File: src/rtl/connect4_game_ctrl_if.sv
// -----------------------------------------------------------------------------
// connect4_game_ctrl_if
//
// Bundles the button inputs and the display-facing outputs of the Connect-4
// game controller.
//
// Button semantics: btn_left / btn_right / btn_drop / btn_start are
// single-cycle, debounced pulses. The controller samples them on the rising
// clock edge and acts on a pulse only in the state where that button means
// something. There is no back-pressure: a pulse that arrives in a state that
// ignores it is lost.
//
// Signals
//   btn_left, btn_right, btn_drop, btn_start : button pulses (master -> slave)
//   board        [41:0] : occupancy, bit 7*row+col, row 0 bottom, col 0 left
//   colors       [41:0] : chip colour per cell, 1 = black, 0 = red
//   selected_col [2:0]  : column of the hovering chip, 0..6
//   player              : current turn, 1 = black, 0 = red
//   game_over           : high while the game has ended
//   winner       [1:0]  : 00 draw, 01 red, 10 black (valid with game_over)
//   start_state         : high while waiting for a game to start
//   end_state           : high while the game has ended
//   state_dbg    [2:0]  : current controller state, for observation only
//
// Modports
//   master : button source / observer side
//   slave  : the game controller
// -----------------------------------------------------------------------------
interface connect4_game_ctrl_if;
    logic        btn_left;
    logic        btn_right;
    logic        btn_drop;
    logic        btn_start;
    logic [41:0] board;
    logic [41:0] colors;
    logic [2:0]  selected_col;
    logic        player;
    logic        game_over;
    logic [1:0]  winner;
    logic        start_state;
    logic        end_state;
    logic [2:0]  state_dbg;

    modport master (
        output btn_left, btn_right, btn_drop, btn_start,
        input  board, colors, selected_col, player, game_over, winner,
        input  start_state, end_state, state_dbg
    );

    modport slave (
        input  btn_left, btn_right, btn_drop, btn_start,
        output board, colors, selected_col, player, game_over, winner,
        output start_state, end_state, state_dbg
    );
endinterface

File: src/rtl/connect4_game_ctrl.sv
// -----------------------------------------------------------------------------
// connect4_game_ctrl
//
// Connect-4 game controller. Owns the 6x7 board and chip colours, the
// selected column, whose turn it is, and the win/draw result. Sequences
// INIT -> PLAY -> DROP -> CHK_H -> CHK_V -> CHK_D1 -> CHK_D2 -> PLAY/END.
// A drop scans the chosen column bottom-up one row per cycle; the four win
// directions are then checked one per cycle around the chip just placed.
//
// Ports
//   Clk   : system clock, all state changes on the rising edge
//   Reset : synchronous, active-high reset
//   bus   : connect4_game_ctrl_if.slave (buttons in, display state out)
//
// Parameters
//   START_COL    : column selected at reset and at every new game (0..6)
//   FIRST_PLAYER : player to move first (0 = red, 1 = black)
// -----------------------------------------------------------------------------
module connect4_game_ctrl #(
    parameter int   START_COL    = 3,
    parameter logic FIRST_PLAYER = 1'b0
) (
    input  logic                  Clk,
    input  logic                  Reset,
    connect4_game_ctrl_if.slave   bus
);

    typedef enum logic [2:0] {
        INIT   = 3'd0,
        PLAY   = 3'd1,
        DROP   = 3'd2,
        CHK_H  = 3'd3,
        CHK_V  = 3'd4,
        CHK_D1 = 3'd5,
        CHK_D2 = 3'd6,
        END    = 3'd7
    } state_t;

    localparam logic [2:0] START_COL_L = 3'(START_COL);

    state_t      state_q, state_d;
    logic [41:0] board_q, board_d;
    logic [41:0] colors_q, colors_d;
    logic [2:0]  sel_q, sel_d;
    logic        player_q, player_d;
    logic [1:0]  winner_q, winner_d;
    logic        game_over_q, game_over_d;
    logic        start_q, start_d;
    logic        end_q, end_d;
    logic [5:0]  move_cnt_q, move_cnt_d;
    logic [2:0]  scan_q, scan_d;
    logic [2:0]  last_row_q, last_row_d;
    logic [2:0]  last_col_q, last_col_d;
    logic        win_flag_q, win_flag_d;

    int          dir_r, dir_c;
    logic        line_hit;
    logic [5:0]  top_idx;
    logic [5:0]  cell_idx;

    // Counts same-colour chips contiguous with (row, col) along +/-(dr, dc),
    // at most three each way, stopping at the board edge or the first gap or
    // foreign chip. Returns 1 when the line including (row, col) reaches 4.
    function automatic logic line_win(
        input logic [41:0] b,
        input logic [41:0] c,
        input logic [2:0]  row,
        input logic [2:0]  col,
        input logic        pc,
        input int          dr,
        input int          dc
    );
        int         cnt;
        int         rp, cp, rn, cn;
        logic       run_pos, run_neg;
        logic [5:0] ip, in_;
        cnt     = 1;
        run_pos = 1'b1;
        run_neg = 1'b1;
        for (int k = 1; k <= 3; k++) begin
            rp  = int'(row) + k * dr;
            cp  = int'(col) + k * dc;
            rn  = int'(row) - k * dr;
            cn  = int'(col) - k * dc;
            ip  = 6'(7 * rp + cp);
            in_ = 6'(7 * rn + cn);
            if (run_pos && rp >= 0 && rp <= 5 && cp >= 0 && cp <= 6 &&
                b[ip] && (c[ip] == pc))
                cnt++;
            else
                run_pos = 1'b0;
            if (run_neg && rn >= 0 && rn <= 5 && cn >= 0 && cn <= 6 &&
                b[in_] && (c[in_] == pc))
                cnt++;
            else
                run_neg = 1'b0;
        end
        return (cnt >= 4);
    endfunction

    always_comb begin
        state_d    = state_q;
        board_d    = board_q;
        colors_d   = colors_q;
        sel_d      = sel_q;
        player_d   = player_q;
        winner_d   = winner_q;
        move_cnt_d = move_cnt_q;
        scan_d     = scan_q;
        last_row_d = last_row_q;
        last_col_d = last_col_q;
        win_flag_d = win_flag_q;
        dir_r      = 0;
        dir_c      = 0;

        top_idx  = 6'd35 + {3'b000, sel_q};
        cell_idx = 6'(scan_q) * 6'd7 + {3'b000, sel_q};

        // Direction examined by the current check state. CHK_D2 runs
        // up-left, expressed as (+1, -1).
        case (state_q)
            CHK_H:   begin dir_r = 0; dir_c = 1;  end
            CHK_V:   begin dir_r = 1; dir_c = 0;  end
            CHK_D1:  begin dir_r = 1; dir_c = 1;  end
            CHK_D2:  begin dir_r = 1; dir_c = -1; end
            default: begin dir_r = 0; dir_c = 0;  end
        endcase
        line_hit = line_win(board_q, colors_q, last_row_q, last_col_q,
                            player_q, dir_r, dir_c);

        case (state_q)
            INIT: begin
                if (bus.btn_start)
                    state_d = PLAY;
            end

            PLAY: begin
                if (bus.btn_drop) begin
                    // Drop wins over movement; a full column swallows it.
                    if (!board_q[top_idx]) begin
                        state_d    = DROP;
                        scan_d     = 3'd0;
                        win_flag_d = 1'b0;
                    end
                end else if (bus.btn_left && bus.btn_right) begin
                    sel_d = sel_q;
                end else if (bus.btn_left) begin
                    if (sel_q != 3'd0)
                        sel_d = sel_q - 3'd1;
                end else if (bus.btn_right) begin
                    if (sel_q != 3'd6)
                        sel_d = sel_q + 3'd1;
                end
            end

            DROP: begin
                if (!board_q[cell_idx]) begin
                    board_d[cell_idx]  = 1'b1;
                    colors_d[cell_idx] = player_q;
                    last_row_d         = scan_q;
                    last_col_d         = sel_q;
                    move_cnt_d         = move_cnt_q + 6'd1;
                    state_d            = CHK_H;
                end else begin
                    scan_d = scan_q + 3'd1;
                end
            end

            CHK_H: begin
                if (line_hit) win_flag_d = 1'b1;
                state_d = CHK_V;
            end

            CHK_V: begin
                if (line_hit) win_flag_d = 1'b1;
                state_d = CHK_D1;
            end

            CHK_D1: begin
                if (line_hit) win_flag_d = 1'b1;
                state_d = CHK_D2;
            end

            CHK_D2: begin
                // Last direction is folded in directly so the decision
                // does not need an extra cycle.
                if (win_flag_q || line_hit) begin
                    win_flag_d = 1'b1;
                    winner_d   = player_q ? 2'b10 : 2'b01;
                    state_d    = END;
                end else if (move_cnt_q == 6'd42) begin
                    winner_d = 2'b00;
                    state_d  = END;
                end else begin
                    player_d = ~player_q;
                    state_d  = PLAY;
                end
            end

            END: begin
                if (bus.btn_start) begin
                    state_d    = INIT;
                    board_d    = '0;
                    colors_d   = '0;
                    player_d   = FIRST_PLAYER;
                    sel_d      = START_COL_L;
                    winner_d   = 2'b00;
                    move_cnt_d = 6'd0;
                    win_flag_d = 1'b0;
                end
            end

            default: state_d = INIT;
        endcase

        game_over_d = (state_d == END);
        end_d       = (state_d == END);
        start_d     = (state_d == INIT);
    end

    always_ff @(posedge Clk) begin
        if (Reset) begin
            state_q     <= INIT;
            board_q     <= '0;
            colors_q    <= '0;
            sel_q       <= START_COL_L;
            player_q    <= FIRST_PLAYER;
            winner_q    <= 2'b00;
            game_over_q <= 1'b0;
            start_q     <= 1'b1;
            end_q       <= 1'b0;
            move_cnt_q  <= 6'd0;
            scan_q      <= 3'd0;
            last_row_q  <= 3'd0;
            last_col_q  <= 3'd0;
            win_flag_q  <= 1'b0;
        end else begin
            state_q     <= state_d;
            board_q     <= board_d;
            colors_q    <= colors_d;
            sel_q       <= sel_d;
            player_q    <= player_d;
            winner_q    <= winner_d;
            game_over_q <= game_over_d;
            start_q     <= start_d;
            end_q       <= end_d;
            move_cnt_q  <= move_cnt_d;
            scan_q      <= scan_d;
            last_row_q  <= last_row_d;
            last_col_q  <= last_col_d;
            win_flag_q  <= win_flag_d;
        end
    end

    assign bus.board        = board_q;
    assign bus.colors       = colors_q;
    assign bus.selected_col = sel_q;
    assign bus.player       = player_q;
    assign bus.winner       = winner_q;
    assign bus.game_over    = game_over_q;
    assign bus.start_state  = start_q;
    assign bus.end_state    = end_q;
    assign bus.state_dbg    = state_q;

endmodule

File: src/flat_wrapper.sv
// flat-port wrapper written by rule: the top's interface ports become plain ports
module connect4_game_ctrl_flat 
#(
    parameter int   START_COL    = 3,
    parameter logic FIRST_PLAYER = 1'b0
)
  (Clk, Reset, bus_btn_left, bus_btn_right, bus_btn_drop, bus_btn_start, bus_board, bus_colors, bus_selected_col, bus_player, bus_game_over, bus_winner, bus_start_state, bus_end_state, bus_state_dbg);
  connect4_game_ctrl_if bus_i ();
  input  logic Clk;
  input  logic Reset;
  input wire logic [$bits(bus_i.btn_left)-1:0] bus_btn_left;
  input wire logic [$bits(bus_i.btn_right)-1:0] bus_btn_right;
  input wire logic [$bits(bus_i.btn_drop)-1:0] bus_btn_drop;
  input wire logic [$bits(bus_i.btn_start)-1:0] bus_btn_start;
  output wire logic [$bits(bus_i.board)-1:0] bus_board;
  output wire logic [$bits(bus_i.colors)-1:0] bus_colors;
  output wire logic [$bits(bus_i.selected_col)-1:0] bus_selected_col;
  output wire logic [$bits(bus_i.player)-1:0] bus_player;
  output wire logic [$bits(bus_i.game_over)-1:0] bus_game_over;
  output wire logic [$bits(bus_i.winner)-1:0] bus_winner;
  output wire logic [$bits(bus_i.start_state)-1:0] bus_start_state;
  output wire logic [$bits(bus_i.end_state)-1:0] bus_end_state;
  output wire logic [$bits(bus_i.state_dbg)-1:0] bus_state_dbg;
  assign bus_i.btn_left = bus_btn_left;
  assign bus_i.btn_right = bus_btn_right;
  assign bus_i.btn_drop = bus_btn_drop;
  assign bus_i.btn_start = bus_btn_start;
  assign bus_board = bus_i.board;
  assign bus_colors = bus_i.colors;
  assign bus_selected_col = bus_i.selected_col;
  assign bus_player = bus_i.player;
  assign bus_game_over = bus_i.game_over;
  assign bus_winner = bus_i.winner;
  assign bus_start_state = bus_i.start_state;
  assign bus_end_state = bus_i.end_state;
  assign bus_state_dbg = bus_i.state_dbg;
  connect4_game_ctrl #(.START_COL(START_COL), .FIRST_PLAYER(FIRST_PLAYER)) u_core (.Clk(Clk), .Reset(Reset), .bus(bus_i));
endmodule
File: config.mk
export PLATFORM = asap7
export DESIGN_NAME = connect4_game_ctrl_flat
export DESIGN_NICKNAME = d
export VERILOG_FILES = /design/src/rtl/connect4_game_ctrl_if.sv /design/src/rtl/connect4_game_ctrl.sv /design/src/flat_wrapper.sv
export SDC_FILE = /design/constraint.sdc
export NUM_CORES = 1
export LEC_CHECK = 0
export ABC_AREA = 1
export BUFFER_PORTS_ARGS = -buffer_cell BUFx2_ASAP7_75t_R
export CAP_MARGIN = 20
export CORE_MARGIN = 1
export CORE_UTILIZATION = 55
export CORNER = TC
export CTS_BUF_LIST = BUFx2_ASAP7_75t_R BUFx4_ASAP7_75t_R BUFx8_ASAP7_75t_R
export CTS_CLUSTER_SIZE = 20
export DETAILED_ROUTE_END_ITERATION = 12
export PLACE_DENSITY_LB_ADDON = 0.05
export SYNTH_ARGS = -nofsm -noshare
export SYNTH_HDL_FRONTEND = slang
export SYNTH_SLANG_ARGS = --single-unit
File: constraint.sdc
# times in ps, capacitances in fF
create_clock -name Clk -period 790 [get_ports Clk]
set_input_delay 158 -clock Clk [delete_from_list [all_inputs] [get_ports Clk]]
set_output_delay 158 -clock Clk [all_outputs]
set_load 2 [all_outputs]
# After elaboration in Yosys (flattened, before gate mapping)
# Index checks and enable logic that the tools add are counted.
# op_classes
n_addsub,29
multipliers,9
magnitude_cmp,34
n_eq_ne,31
mux,85
bitwise_logic,3
n_reduce_logical,55
# ops
cell,n
"greater-or-equal comparator 32 x 1 -> 1 bit, second input constant",12
"less-or-equal comparator 32 x 4 -> 1 bit, second input constant",12
"multiplier 4 x 32 -> 6 bit, first input constant",6
case mux 42 bit (2 select lines),2
2-to-1 mux 32 bit,5
"adder 32 x 2 -> 32 bit, second input constant",4
adder 4 x 32 -> 32 bit,4
subtractor 4 x 32 -> 32 bit,4
2-to-1 mux 42 bit,3
binary-select mux 1 bit (select 6 bit),14
case mux 32 bit (2 select lines),1
"< comparator 6 x 7 -> 1 bit, second input constant",8
2-to-1 mux 3 bit,17
bitwise mux 42 bit,1
OR 42 bit,1
adder 6 bit,6
logical AND 1 bit,36
"greater-or-equal comparator 32 x 4 -> 1 bit, second input constant",1
"multiplier 3 x 32 -> 32 bit, first input constant",1
2-to-1 mux 1 bit,27
case mux 3 bit (8 select lines),1
"!= test 2 bit, second input constant",8
"equality test 3 bit, second input constant",5
2-to-1 mux 6 bit,2
other kinds (41),65
# totals
regBits,111
in_bits,6
output_inout_bits,96
wordCells,259

# Logic depth before layout (Yosys ltp)
# Gate-level depths: netlist of run 1.
# depth
depth_word,32
depth_mapped,30

# Worst setup path before layout of run 1
# No wires, ideal clock.
# synth_path
path_kind,reg2reg
startpoint,register u_core.state_q[0] (netlist: u_core.bus.state_dbg[0])
endpoint,register u_core.state_q[1] (netlist: u_core.bus.state_dbg[1])
setup_time_ps,17.4
t_arrival_ps,866.4
path_slack_ps,-93.8
path_stages_with_launch,28
period_less_slack_ps,883.8
cell_sequence,DFFHQNx1 BUFx6f OAI21x1 INVx2 OAI21x1 NAND2x1 FAx1 INVx1 AOI21x1 INVx1 OA21x2 AOI21x1 FAx1 FAx1 INVx1 OAI21x1 INVx1 OAI21x1 OAI21x1 NAND2x1 AOI21x1 NAND2x1 INVx1 OAI21x1 NAND3x1 OAI21x1 NAND3x1 AND2x2
# synth_between
elab_chain_cells,31
# synth_lines
element,line,source
"start, declared",connect4_game_ctrl.sv:41,"state_t state_q, state_d;"
"start signal, assigned",connect4_game_ctrl.sv:238,state_q <= state_d;
"parallel branches: the longest is 30 deep, another holds multiplier 4 x 32 -> 6 bit",-,
case mux 3 bit (8 select lines) *,connect4_game_ctrl.sv:131,case (state_q)
# Mark *: on every way between the ends. The select of a mux whose other input is x is not followed.
# A chain may end at the register's enable or synchronous reset.

# Final worst setup path of run 1
# layout_path
startpoint,register u_core.state_q[2] (netlist: u_core.bus.state_dbg[2])
endpoint,register u_core.winner_q[1] (netlist: u_core.bus.winner[1])
# layout_between
elab_chain_cells,31
# layout_lines
element,line,source
"parallel branches: the longest is 31 deep, another holds multiplier 4 x 32 -> 6 bit",-,
"end signal, assigned",connect4_game_ctrl.sv:243,winner_q <= winner_d;
"end, declared",connect4_game_ctrl.sv:46,"logic [1:0] winner_q, winner_d;"
# Parallel ways; which one is timed is not known. The select of a mux whose other input is x is not followed.

==> results.cfg, run 1 <==
[status]
status = finished, final reports clean

[worst_setup_path]
reg2reg_from = u_core.bus.state_dbg[2]
critical-path-slowest-cell = DFFHQNx1_ASAP7_75t_R
category_of_the_critical_setup_timing_path = flip-flop to flip-flop
critical_path.most_common_cell = OAI21x1_ASAP7_75t_R
critical_path.endpoint_type = flip-flop
critical_path_arrival_ps = 839
cp-start-kind = flip-flop
crit_path_max_incr_delay_ps = 69
crit_required_ps = 852
r2r_setup_slack_ps = 13
crit_fanout = 6
cp-startpoint = u_core.bus.state_dbg[2]

[clocking]
worst_setup_hold_path_clk_slew_ps = 35
cts_hold_buffers = 0
buffer_cell_driving_the_clock_tree_root = BUFx4_ASAP7_75t_R
cts.sinks = 111
cts_made_buffers = 9
insertion_delay_to_the_later_sink_of_the_worst_skew_pair_ps = 80
cts_tree = done
h-tree-depth = 3
cts-root-to-sink-buffers = 2

[job]
cap_violations = 0

[pwr]
p_per_area_nw_per_um2 = 4490
power.share.combinational = 0.739
seq_power_share = 0.166
power.switching_w = 0.000574
power_switching_share = 0.546
p_leak_nw = 240
ir_worst_vdd_uv = 3090
internal-power_w = 0.000476
power_frac_clock = 0.095

[routing]
postRouteAntennaNets = 0
post-route-drc-count = 0
drt_wl_total_um = 6090
drt-wirelength-per-cell_um = 2.65
num_vias = 18300
viasPerCell = 7.96
first_pass_iters = 4
initialDrtViolationCount = 322

[logic_synthesis]
fraction_of_the_mapped_netlist_area_in_compound_gates = 0.341
yosys.area_share.xor_xnor = 0.0351
synth_top_cells_by_area = DFFHQNx1_ASAP7_75t_R, NAND2x1_ASAP7_75t_R, OAI21x1_ASAP7_75t_R
synth_fa_ha_area_frac = 0.0228
cell_with_the_most_instances_after_synthesis = NAND2x1_ASAP7_75t_R
synthesis.nets = 2047
synth_cell_type_count = 40
yosys_register_bits = 111
async_reset_ff_frac = 0
synth_comb_area_leader = simple AND/OR/NAND/NOR gates
post_synth_and_or_nand_nor_area_fraction = 0.351
netlist_area_um2 = 215
synthTopCellsByCount = NAND2x1_ASAP7_75t_R, INVx1_ASAP7_75t_R, OAI21x1_ASAP7_75t_R
synthesis.instances = 2017
post-synth-top-area-fraction = 0.151
mean_syn_cell_area_um2 = 0.107
synth_sequential_area_ratio = 0.151
netlist.top_cell.by_area = DFFHQNx1_ASAP7_75t_R
synth-warning-count = 1
synth_top_flop_cell = DFFHQNx1_ASAP7_75t_R

[finish]
n_fill_cell = 2267
drive_gt1_frac = 0.250
antenna_cells = 0
utilization = 0.610
sequential_cell_area_um2 = 32.4
layout_overhead_on_the_synthesized_area_pct = 8.70
num-nets-final = 2181
multiInputGateArea_um2 = 162

[timing]
fin_crit_sh = 0.983
achievable-frequency_mhz = 1290
timing.clock.skew_ps = 10.2
report.final.hold_viol_count = 0
slew_violations = 0
unrepaired_setup_endpoints_after_global_routing = true
holdWs_ps = 51.9
period_minus_slack_ps = 777
worstMarginPinSlew_ps = 277
post-route-worst-setup-slack_ps = 13.1
final-setup-viol-count = 0
worst_slew_margin_rel = 0.133

[floorplan]
core-area_um2 = 383
die_x_um = 21.8
design.die.area_um2 = 474
pin_count = 102
floorplan.initialDensity = 0.561
fp-row-count = 72
dieHeight_um = 21.8

[global_route]
global_route.overflow_total = 0
grt_max_degree = 64
number_of_global_route_vias_before_repair = 16000
track_usage = 0.152
global_route_wire_length_before_repair_um = 9070

[place]
port_buffers = 101
post-place-ws_ps = -20.2
gp_congestion = 0.612
place_hpwl_um = 4840

[hold_path]
start_point_of_the_worst_min_delay_path = u_core.move_cnt_q[3]
type_of_the_worst_min_delay_path = flip-flop to flip-flop
[stage by stage]
| stage | instance area (µm²) | cells | setup TNS [ps] | power, W |
|---|---|---|---|---|
| final | 234 | 2300 | 0 | 0.00105 |
| after floorplan | 215 | 2017 | -619 | 0.000844 |
| after detailed placement | 226 | 2245 | -92.9 | 0.000934 |
| after global placement | 226 | 2245 | -34.9 | 0.000931 |
| after global routing | 234 | 2300 | -50.1 | 0.00109 |
| after CTS | 230 | 2271 | 0 | 0.00103 |
[layer usage]
layer | track usage | wire length [µm] | vias up
M7 | 0 | 0 | -
M1 | - | - | 6864
M3 | 0.303 | 2970 | 1244
M4 | 0.0413 | 719 | 112
M5 | 0.0237 | 102 | 2
M6 | 0 | 4 | 0
M2 | 0.369 | 2300 | 10100
[final timing paths]
kind,endpoint,depth (start not counted)
hold reg to reg,u_core.move_cnt_q[3],1
hold / removal,u_core.move_cnt_q[3],1
setup reg to reg,u_core.bus.winner[1],31
setup / recovery,u_core.bus.winner[1],31
[state kept, by name, indices dropped and copies added, names as in the netlist]
| name | count |
|---|---|
| u_core.bus.selected_col | 3 |
| u_core.bus.game_over | 1 |
| u_core.bus.winner | 2 |
| u_core.bus.state_dbg | 3 |
| u_core.bus.board | 42 |
| u_core.bus.colors | 42 |
| u_core.move_cnt_q | 6 |
| u_core.bus.start_state | 1 |
| u_core.last_row_q | 3 |
| u_core.win_flag_q | 1 |
| u_core.scan_q | 3 |
| u_core.last_col_q | 3 |
| u_core.bus.player | 1 |
[cell type report]
type / instances / area share
flip-flops and latches: 111 / 0.139
clock inverters: 6 / 0.00468
well taps: 144 / 0.0180
repair buffers: 241 / 0.0892
inverters: 265 / 0.0514
multi-input cells: 1523 / 0.693
clock buffers: 10 / 0.00468
[cells by family (layout without fill, tap and decap cells)]
kind of cell / after synthesis / after routing
fa+ha+maj: 24 / 24
compound gates: 645 / 645
flops: 111 / 111
buf+inv: 383 / 522
xor+xnor: 47 / 47
simple gates: 807 / 807
[cells in the final DEF (no fill, tap or decap), types with 3 or more instances in the layout]
cell type,instances
AND5x1_ASAP7_75t_R,3
AND3x1_ASAP7_75t_R,98
BUFx4_ASAP7_75t_R,9
BUFx2_ASAP7_75t_R,101
BUFx6f_ASAP7_75t_R,15
INVx2_ASAP7_75t_R,13
XOR2x2_ASAP7_75t_R,40
AO221x1_ASAP7_75t_R,4
AO22x1_ASAP7_75t_R,6
NOR2x1_ASAP7_75t_R,161
NAND3x1_ASAP7_75t_R,37
OR4x1_ASAP7_75t_R,13
AOI21x1_ASAP7_75t_R,203
AO32x1_ASAP7_75t_R,15
FAx1_ASAP7_75t_R,24
OAI21x1_ASAP7_75t_R,221
AND2x2_ASAP7_75t_R,57
NOR2x2_ASAP7_75t_R,10
INVx3_ASAP7_75t_R,3
OA21x2_ASAP7_75t_R,105
DFFHQNx2_ASAP7_75t_R,3
AO21x1_ASAP7_75t_R,55
AOI211x1_ASAP7_75t_R,6
DFFHQNx1_ASAP7_75t_R,108
XNOR2x2_ASAP7_75t_R,7
BUFx3_ASAP7_75t_R,123
AND4x1_ASAP7_75t_R,3
AOI221x1_ASAP7_75t_R,4
INVx1_ASAP7_75t_R,246
OR3x1_ASAP7_75t_R,57
NAND2x1_ASAP7_75t_R,340
OA211x2_ASAP7_75t_R,20
INVx4_ASAP7_75t_R,3
NOR3x1_ASAP7_75t_R,8
NAND2x2_ASAP7_75t_R,13
AOI22x1_ASAP7_75t_R,5
[critical path, delay by kind of cell, from the launching register on]
kind,cells,cell delay [ps]
adder cells (fa/ha/maj),3,100
AND/OR/NAND/NOR,9,158
buffers and inverters,8,162
flip-flops,1,69
AO/OA/AOI/OAI,9,179
XOR/XNOR,2,85
[power groups by stage]
stage	clock network [W]	logic (W)	registers, W
2_1_floorplan	0	0.000665	0.000179
3_3_place_gp	0	0.000748	0.000182
3_5_place_dp	0	0.000752	0.000182
4_1_cts	0.0000996	0.000756	0.000175
5_1_grt	0.000104	0.000806	0.000175
6_report	0.0000997	0.000776	0.000175
[repair_timing]
action / 4_1_cts / 5_1_grt
endpoints found under the hold margin: 0 / 0
resized for setup: 8 / 21
pin swaps: 26 / 31
endpoints found under the setup margin: 8 / 8
setup buffers: 10 / 29
(Power assumes the default switching activity.)
==> inputs of run 2 (changes only) <==
CORE_UTILIZATION = 25   (was 55)
==> run 2 against run 1 <==
Net effect:
- maximum frequency is 0.23% higher
- clock skew decreased by 4.2 ps
- combinational power grew 4.1%
- count of clock-buffer cells in the layout unchanged
- cell count is 6.9% higher
- total power increased by 4.7%
- critical endpoint is now u_core.bus.state_dbg[1]
- largest power group unchanged
==> results.cfg, run 2 (synthesized netlist as in run 1, its figures left out) <==
[worst_setup_path]
crit_path_max_incr_delay_ps = 81
crit_required_ps = 845
critical-path-top-delay-family = simple AND/OR/NAND/NOR gates
cp-start-kind = flip-flop
crit_fanout = 13
reg2reg_from = u_core.bus.state_dbg[0]
critical_path_arrival_ps = 830
cp-startpoint = u_core.bus.state_dbg[0]
crit_path_end = u_core.bus.state_dbg[1]
r2r_setup_slack_ps = 15
critical_path.n_buffers_inverters = 7
timing.critical_path.depth = 28
category_of_the_critical_setup_timing_path = flip-flop to flip-flop
r2r_end = u_core.bus.state_dbg[1]
critical-path-slowest-cell = DFFHQNx2_ASAP7_75t_R
critical_path.endpoint_type = flip-flop
worst-r2r-cell-count = 28

[timing]
timing.clock.skew_ps = 5.95
report.final.hold_viol_count = 0
post-route-worst-setup-slack_ps = 14.9
period_minus_slack_ps = 775
worstMarginPinSlew_ps = 202
holdWs_ps = 52.4
final-setup-viol-count = 0
achievable-frequency_mhz = 1290
setup-tns-final_ps = 0
fin_crit_sh = 0.981
unrepaired_setup_endpoints_after_global_routing = true
worst_slew_margin_rel = 0.369
slew_violations = 0

[global_route]
busiest_layer = M2
track_usage = 0.0950
global_route_wire_length_before_repair_um = 11000
number_of_global_route_vias_before_repair = 16300
grt_max_degree = 64
globalRoutem3Util = 0.192
grt_use_m2 = 0.241
m4_track_usage_gr = 0.0139
global_route.overflow_total = 0

[routing]
initialDrtViolationCount = 270
postRouteAntennaNets = 0
viasPerCell = 7.35
post-route-drc-count = 0
num_vias = 18100
first_pass_iters = 4
drt-wirelength-per-cell_um = 3.16
drt_wl_total_um = 7760
wirelength_m2_um = 3570
route.m4.wl_um = 305
m3RoutedLength_um = 3800

[hold_path]
type_of_the_worst_min_delay_path = flip-flop to flip-flop

[clocking]
insertion_delay_to_the_later_sink_of_the_worst_skew_pair_ps = 64
worst_setup_hold_path_clk_slew_ps = 22
cts-root-to-sink-buffers = 2
h-tree-depth = 3
cts_made_buffers = 9
cts.sinks = 111
cts_tree = done
buffer_cell_driving_the_clock_tree_root = BUFx8_ASAP7_75t_R

[finish]
drive_gt1_frac = 0.255
antenna_cells = 0
layout_overhead_on_the_synthesized_area_pct = 11.7
num-nets-final = 2213
most-common-layout-cells = NAND2x1_ASAP7_75t_R, INVx1_ASAP7_75t_R, OAI21x1_ASAP7_75t_R, AOI21x1_ASAP7_75t_R, NOR2x1_ASAP7_75t_R
layout_commonest_cell = NAND2x1_ASAP7_75t_R

[place]
post-place-ws_ps = -24.5
port_buffers = 101
gp_congestion = 0.601
place_hpwl_um = 6410

[pwr]
p_leak_nw = 244
p_per_area_nw_per_um2 = 4580
ir_worst_vdd_uv = 1170
post-layout-total-power_w = 0.00110

[job]
cap_violations = 0

[floorplan]
dieHeight_um = 31.3
die_x_um = 31.3
design.die.area_um2 = 981
pin_count = 102
fp-row-count = 108
core-area_um2 = 853
floorplan.initialDensity = 0.252

[status]
status = finished, final reports clean
==> run 2: final cells by class <==
cell class | instances | area [µm²]
Clock inverter | 6 | 1.22
Multi-Input combinational cell | 1523 | 161
Sequential cell | 111 | 32.4
Inverter | 265 | 12.0
Timing Repair Buffer | 273 | 23.5
Fill cell | 4262 | 613
Tap cell | 271 | 7.90
Clock buffer | 10 | 1.75
==> run 2: worst register-to-register path: cells and delay by family (launching register included) <==
| family | cells | stage delay [ps] |
|---|---|---|
| flip-flops | 1 | 81 |
| AO/OA/AOI/OAI | 6 | 112 |
| XOR/XNOR | 3 | 105 |
| adder cells (fa/ha/maj) | 4 | 147 |
| AND/OR/NAND/NOR | 8 | 178 |
| buffers and inverters | 7 | 143 |
==> run 2: repair_timing <==
item	in CTS	in global routing
hold buffers	0	0
setup buffers	9	21
resized for setup	4	6
pin swaps	11	35
setup endpoints to repair	8	10
==> run 2: worst min-delay path by stage <==
stage / startpoint / to / slack (ps) / depth (start not counted)
global placement: u_core.move_cnt_q[3] / u_core.move_cnt_q[3] / 53 / 1
floorplan: u_core.move_cnt_q[3] / u_core.move_cnt_q[3] / 51 / 1
CTS: u_core.move_cnt_q[3] / u_core.move_cnt_q[3] / 53 / 1
finish: u_core.move_cnt_q[3] / u_core.move_cnt_q[3] / 52 / 1
global route: u_core.move_cnt_q[3] / u_core.move_cnt_q[3] / 55 / 1
detailed placement: u_core.move_cnt_q[3] / u_core.move_cnt_q[3] / 53 / 1
==> run 2: report_power, final <==
| group | leakage [nW] | switching [W] | internal (W) |
|---|---|---|---|
| registers | 24.4 | 0.00000383 | 0.000170 |
| clock network | 3.12 | 0.0000690 | 0.0000479 |
| logic | 217 | 0.000516 | 0.000292 |
| total | 244 | 0.000589 | 0.000510 |
==> run 2: metal layers <==
metal,part of all wire,vias up
M7,0,-
M6,0,0
M5,0.011,0
M4,0.039,84
M3,0.49,609
M2,0.46,10500
M1,-,6930
==> run 2: metrics by stage <==
| step | instances | area (µm²) | utilization |
|---|---|---|---|
| after floorplan | 2017 | 215 | - |
| after global placement | 2413 | 234 | 0.274 |
| after detailed placement | 2413 | 234 | 0.274 |
| after CTS | 2438 | 238 | 0.279 |
| after global routing | 2459 | 240 | 0.281 |
| final | 2459 | 240 | 0.281 |
==> inputs of run 3 (changes only) <==
BUFFER_PORTS_ARGS = -buffer_cell BUFx4_ASAP7_75t_R   (was -buffer_cell BUFx2_ASAP7_75t_R)
clock period = 650 ps   (was 790 ps; I/O delays follow)
==> run 3 against run 2 <==
Net effect:
- the flow now finishes with violations (negative setup slack)
- routed wire length increased by 3.8%
- cell count increased by 13%
- global-route usage increased by 0.31 points
- sequential cell count unchanged
- maximum frequency increased by 1.1%
- highest routed layer unchanged
- register-to-register slack got worse by 130 ps
- critical path depth increased by 2
- critical endpoint is now u_core.bus.winner[0]
- largest cell class unchanged
- setup slack got worse by 130 ps
- utilization increased by 4.0 points
- clock power increased by 18%
==> results.cfg, run 3 (synthesized netlist as in run 1, its figures left out) <==
[routing]
initialDrtViolationCount = 226
drt_wl_total_um = 8050
first_pass_iters = 4
post-route-drc-count = 0
viasPerCell = 7.03
num_vias = 19500
postRouteAntennaNets = 0
drt-wirelength-per-cell_um = 2.91

[clocking]
worst_setup_hold_path_clk_slew_ps = 21
cts_tree = done
cts.sinks = 111
buffer_cell_driving_the_clock_tree_root = BUFx8_ASAP7_75t_R
h-tree-depth = 3
cts_hold_buffers = 0
cts-root-to-sink-buffers = 2
cts_made_buffers = 9
insertion_delay_to_the_later_sink_of_the_worst_skew_pair_ps = 67

[worst_setup_path]
critical_path.most_common_cell = OAI21x1_ASAP7_75t_R
critical-path-slowest-cell = FAx1_ASAP7_75t_R
crit_required_ps = 701
cp-start-kind = flip-flop
cp-startpoint = u_core.bus.state_dbg[1]
category_of_the_critical_setup_timing_path = flip-flop to flip-flop
crit_path_end = u_core.bus.winner[0]
r2r_setup_slack_ps = -117
r2r_end = u_core.bus.winner[0]
crit_path_max_incr_delay_ps = 62
critical_path_arrival_ps = 817
worst-r2r-cell-count = 30
critical_path.endpoint_type = flip-flop
reg2reg_from = u_core.bus.state_dbg[1]
crit_fanout = 7

[global_route]
number_of_global_route_vias_before_repair = 17400
grt_max_degree = 48
track_usage = 0.0981
global_route_wire_length_before_repair_um = 11300
global_route.overflow_total = 0

[timing]
report.final.hold_viol_count = 0
achievable-frequency_mhz = 1300
timing.clock.skew_ps = 7.13
setup-tns-final_ps = -868
slew_violations = 0
worst_slew_margin_rel = 0.230
period_minus_slack_ps = 767
post-route-worst-setup-slack_ps = -117
worstMarginPinSlew_ps = 246
unrepaired_setup_endpoints_after_global_routing = true
final-setup-viol-count = 8
fin_crit_sh = 1.18
holdWs_ps = 53.2

[floorplan]
pin_count = 102
floorplan.initialDensity = 0.252
dieHeight_um = 31.3
die_x_um = 31.3
design.die.area_um2 = 981
core-area_um2 = 853
fp-row-count = 108

[pwr]
ir_worst_vdd_uv = 1570
p_leak_nw = 322
p_per_area_nw_per_um2 = 5540

[place]
place_hpwl_um = 6720
port_buffers = 101
gp_congestion = 0.586
post-place-ws_ps = -135

[job]
cap_violations = 0

[hold_path]
type_of_the_worst_min_delay_path = flip-flop to flip-flop

[status]
failing_checks = negative setup slack
status = finished with violations

[finish]
drive_gt1_frac = 0.352
layout_commonest_cell = BUFx3_ASAP7_75t_R
n_fill_cell = 4389
num-nets-final = 2522
most-common-layout-cells = BUFx3_ASAP7_75t_R, NAND2x1_ASAP7_75t_R, INVx1_ASAP7_75t_R, OAI21x1_ASAP7_75t_R, AOI21x1_ASAP7_75t_R
layout_overhead_on_the_synthesized_area_pct = 27.7
antenna_cells = 0
-- run 3: layout make-up --
cell class	instances	area, µm²	area share
Timing Repair Buffer	582	57.6	0.210
Clock buffer	9	1.57	0.00574
Clock inverter	7	1.30	0.00473
Sequential cell	111	32.4	0.118
Tap cell	271	7.90	0.0288
Inverter	265	12.1	0.0440
Multi-Input combinational cell	1523	162	0.589
-- run 3: worst min-delay path by stage --
stage	from	to	slack, ps	cells after the start
detailed placement	u_core.move_cnt_q[3]	u_core.move_cnt_q[3]	54	1
CTS	u_core.move_cnt_q[3]	u_core.move_cnt_q[3]	54	1
floorplan	u_core.move_cnt_q[3]	u_core.move_cnt_q[3]	51	1
finish	u_core.move_cnt_q[3]	u_core.move_cnt_q[3]	53	1
global placement	u_core.move_cnt_q[3]	u_core.move_cnt_q[3]	53	1
global route	u_core.move_cnt_q[3]	u_core.move_cnt_q[3]	56	1
-- run 3: power breakdown --
group | internal [W] | switching [W] | total [W]
logic | 0.000506 | 0.000667 | 0.00117
clock network | 0.0000536 | 0.0000841 | 0.000138
registers | 0.000207 | 0.00000333 | 0.000210
-- run 3: metal layers --
layer | vias up | global-route usage | share of wire | wire length (µm)
M4 | 84 | 0.0176 | 0.046 | 371
M2 | 11200 | 0.243 | 0.45 | 3620
M6 | 0 | 0 | 0 | 0
M3 | 683 | 0.201 | 0.49 | 3960
M5 | 0 | 0.0123 | 0.012 | 97
M7 | - | 0 | 0 | 0
M1 | 7548 | - | - | -
-- run 3: through the flow --
stage	utilization	std cells	power, W	cell area [µm²]
floorplan	-	2017	0.00103	215
detailed placement	0.311	2706	0.00138	265
finish	0.322	2768	0.00152	275
CTS	0.316	2733	0.00152	270
global route	0.322	2768	0.00159	275
global placement	0.311	2706	0.00138	265
-- run 3: worst max-delay path, delay by kind of cell, from the launching register on --
family	cells	cell delay, ps
DFF	1	56
and+or+nand+nor	10	174
adders and majority gates	3	120
xor gates and xnor gates	4	145
buffers and inverters	6	125
AOI/OAI and AO/OA	7	126
-- run 3: what timing repair did --
action,CTS,global route
pin swaps,18,14
gates cloned,0,6
setup buffers,11,29
gates resized for setup,18,28
endpoints found under the setup margin,87,60
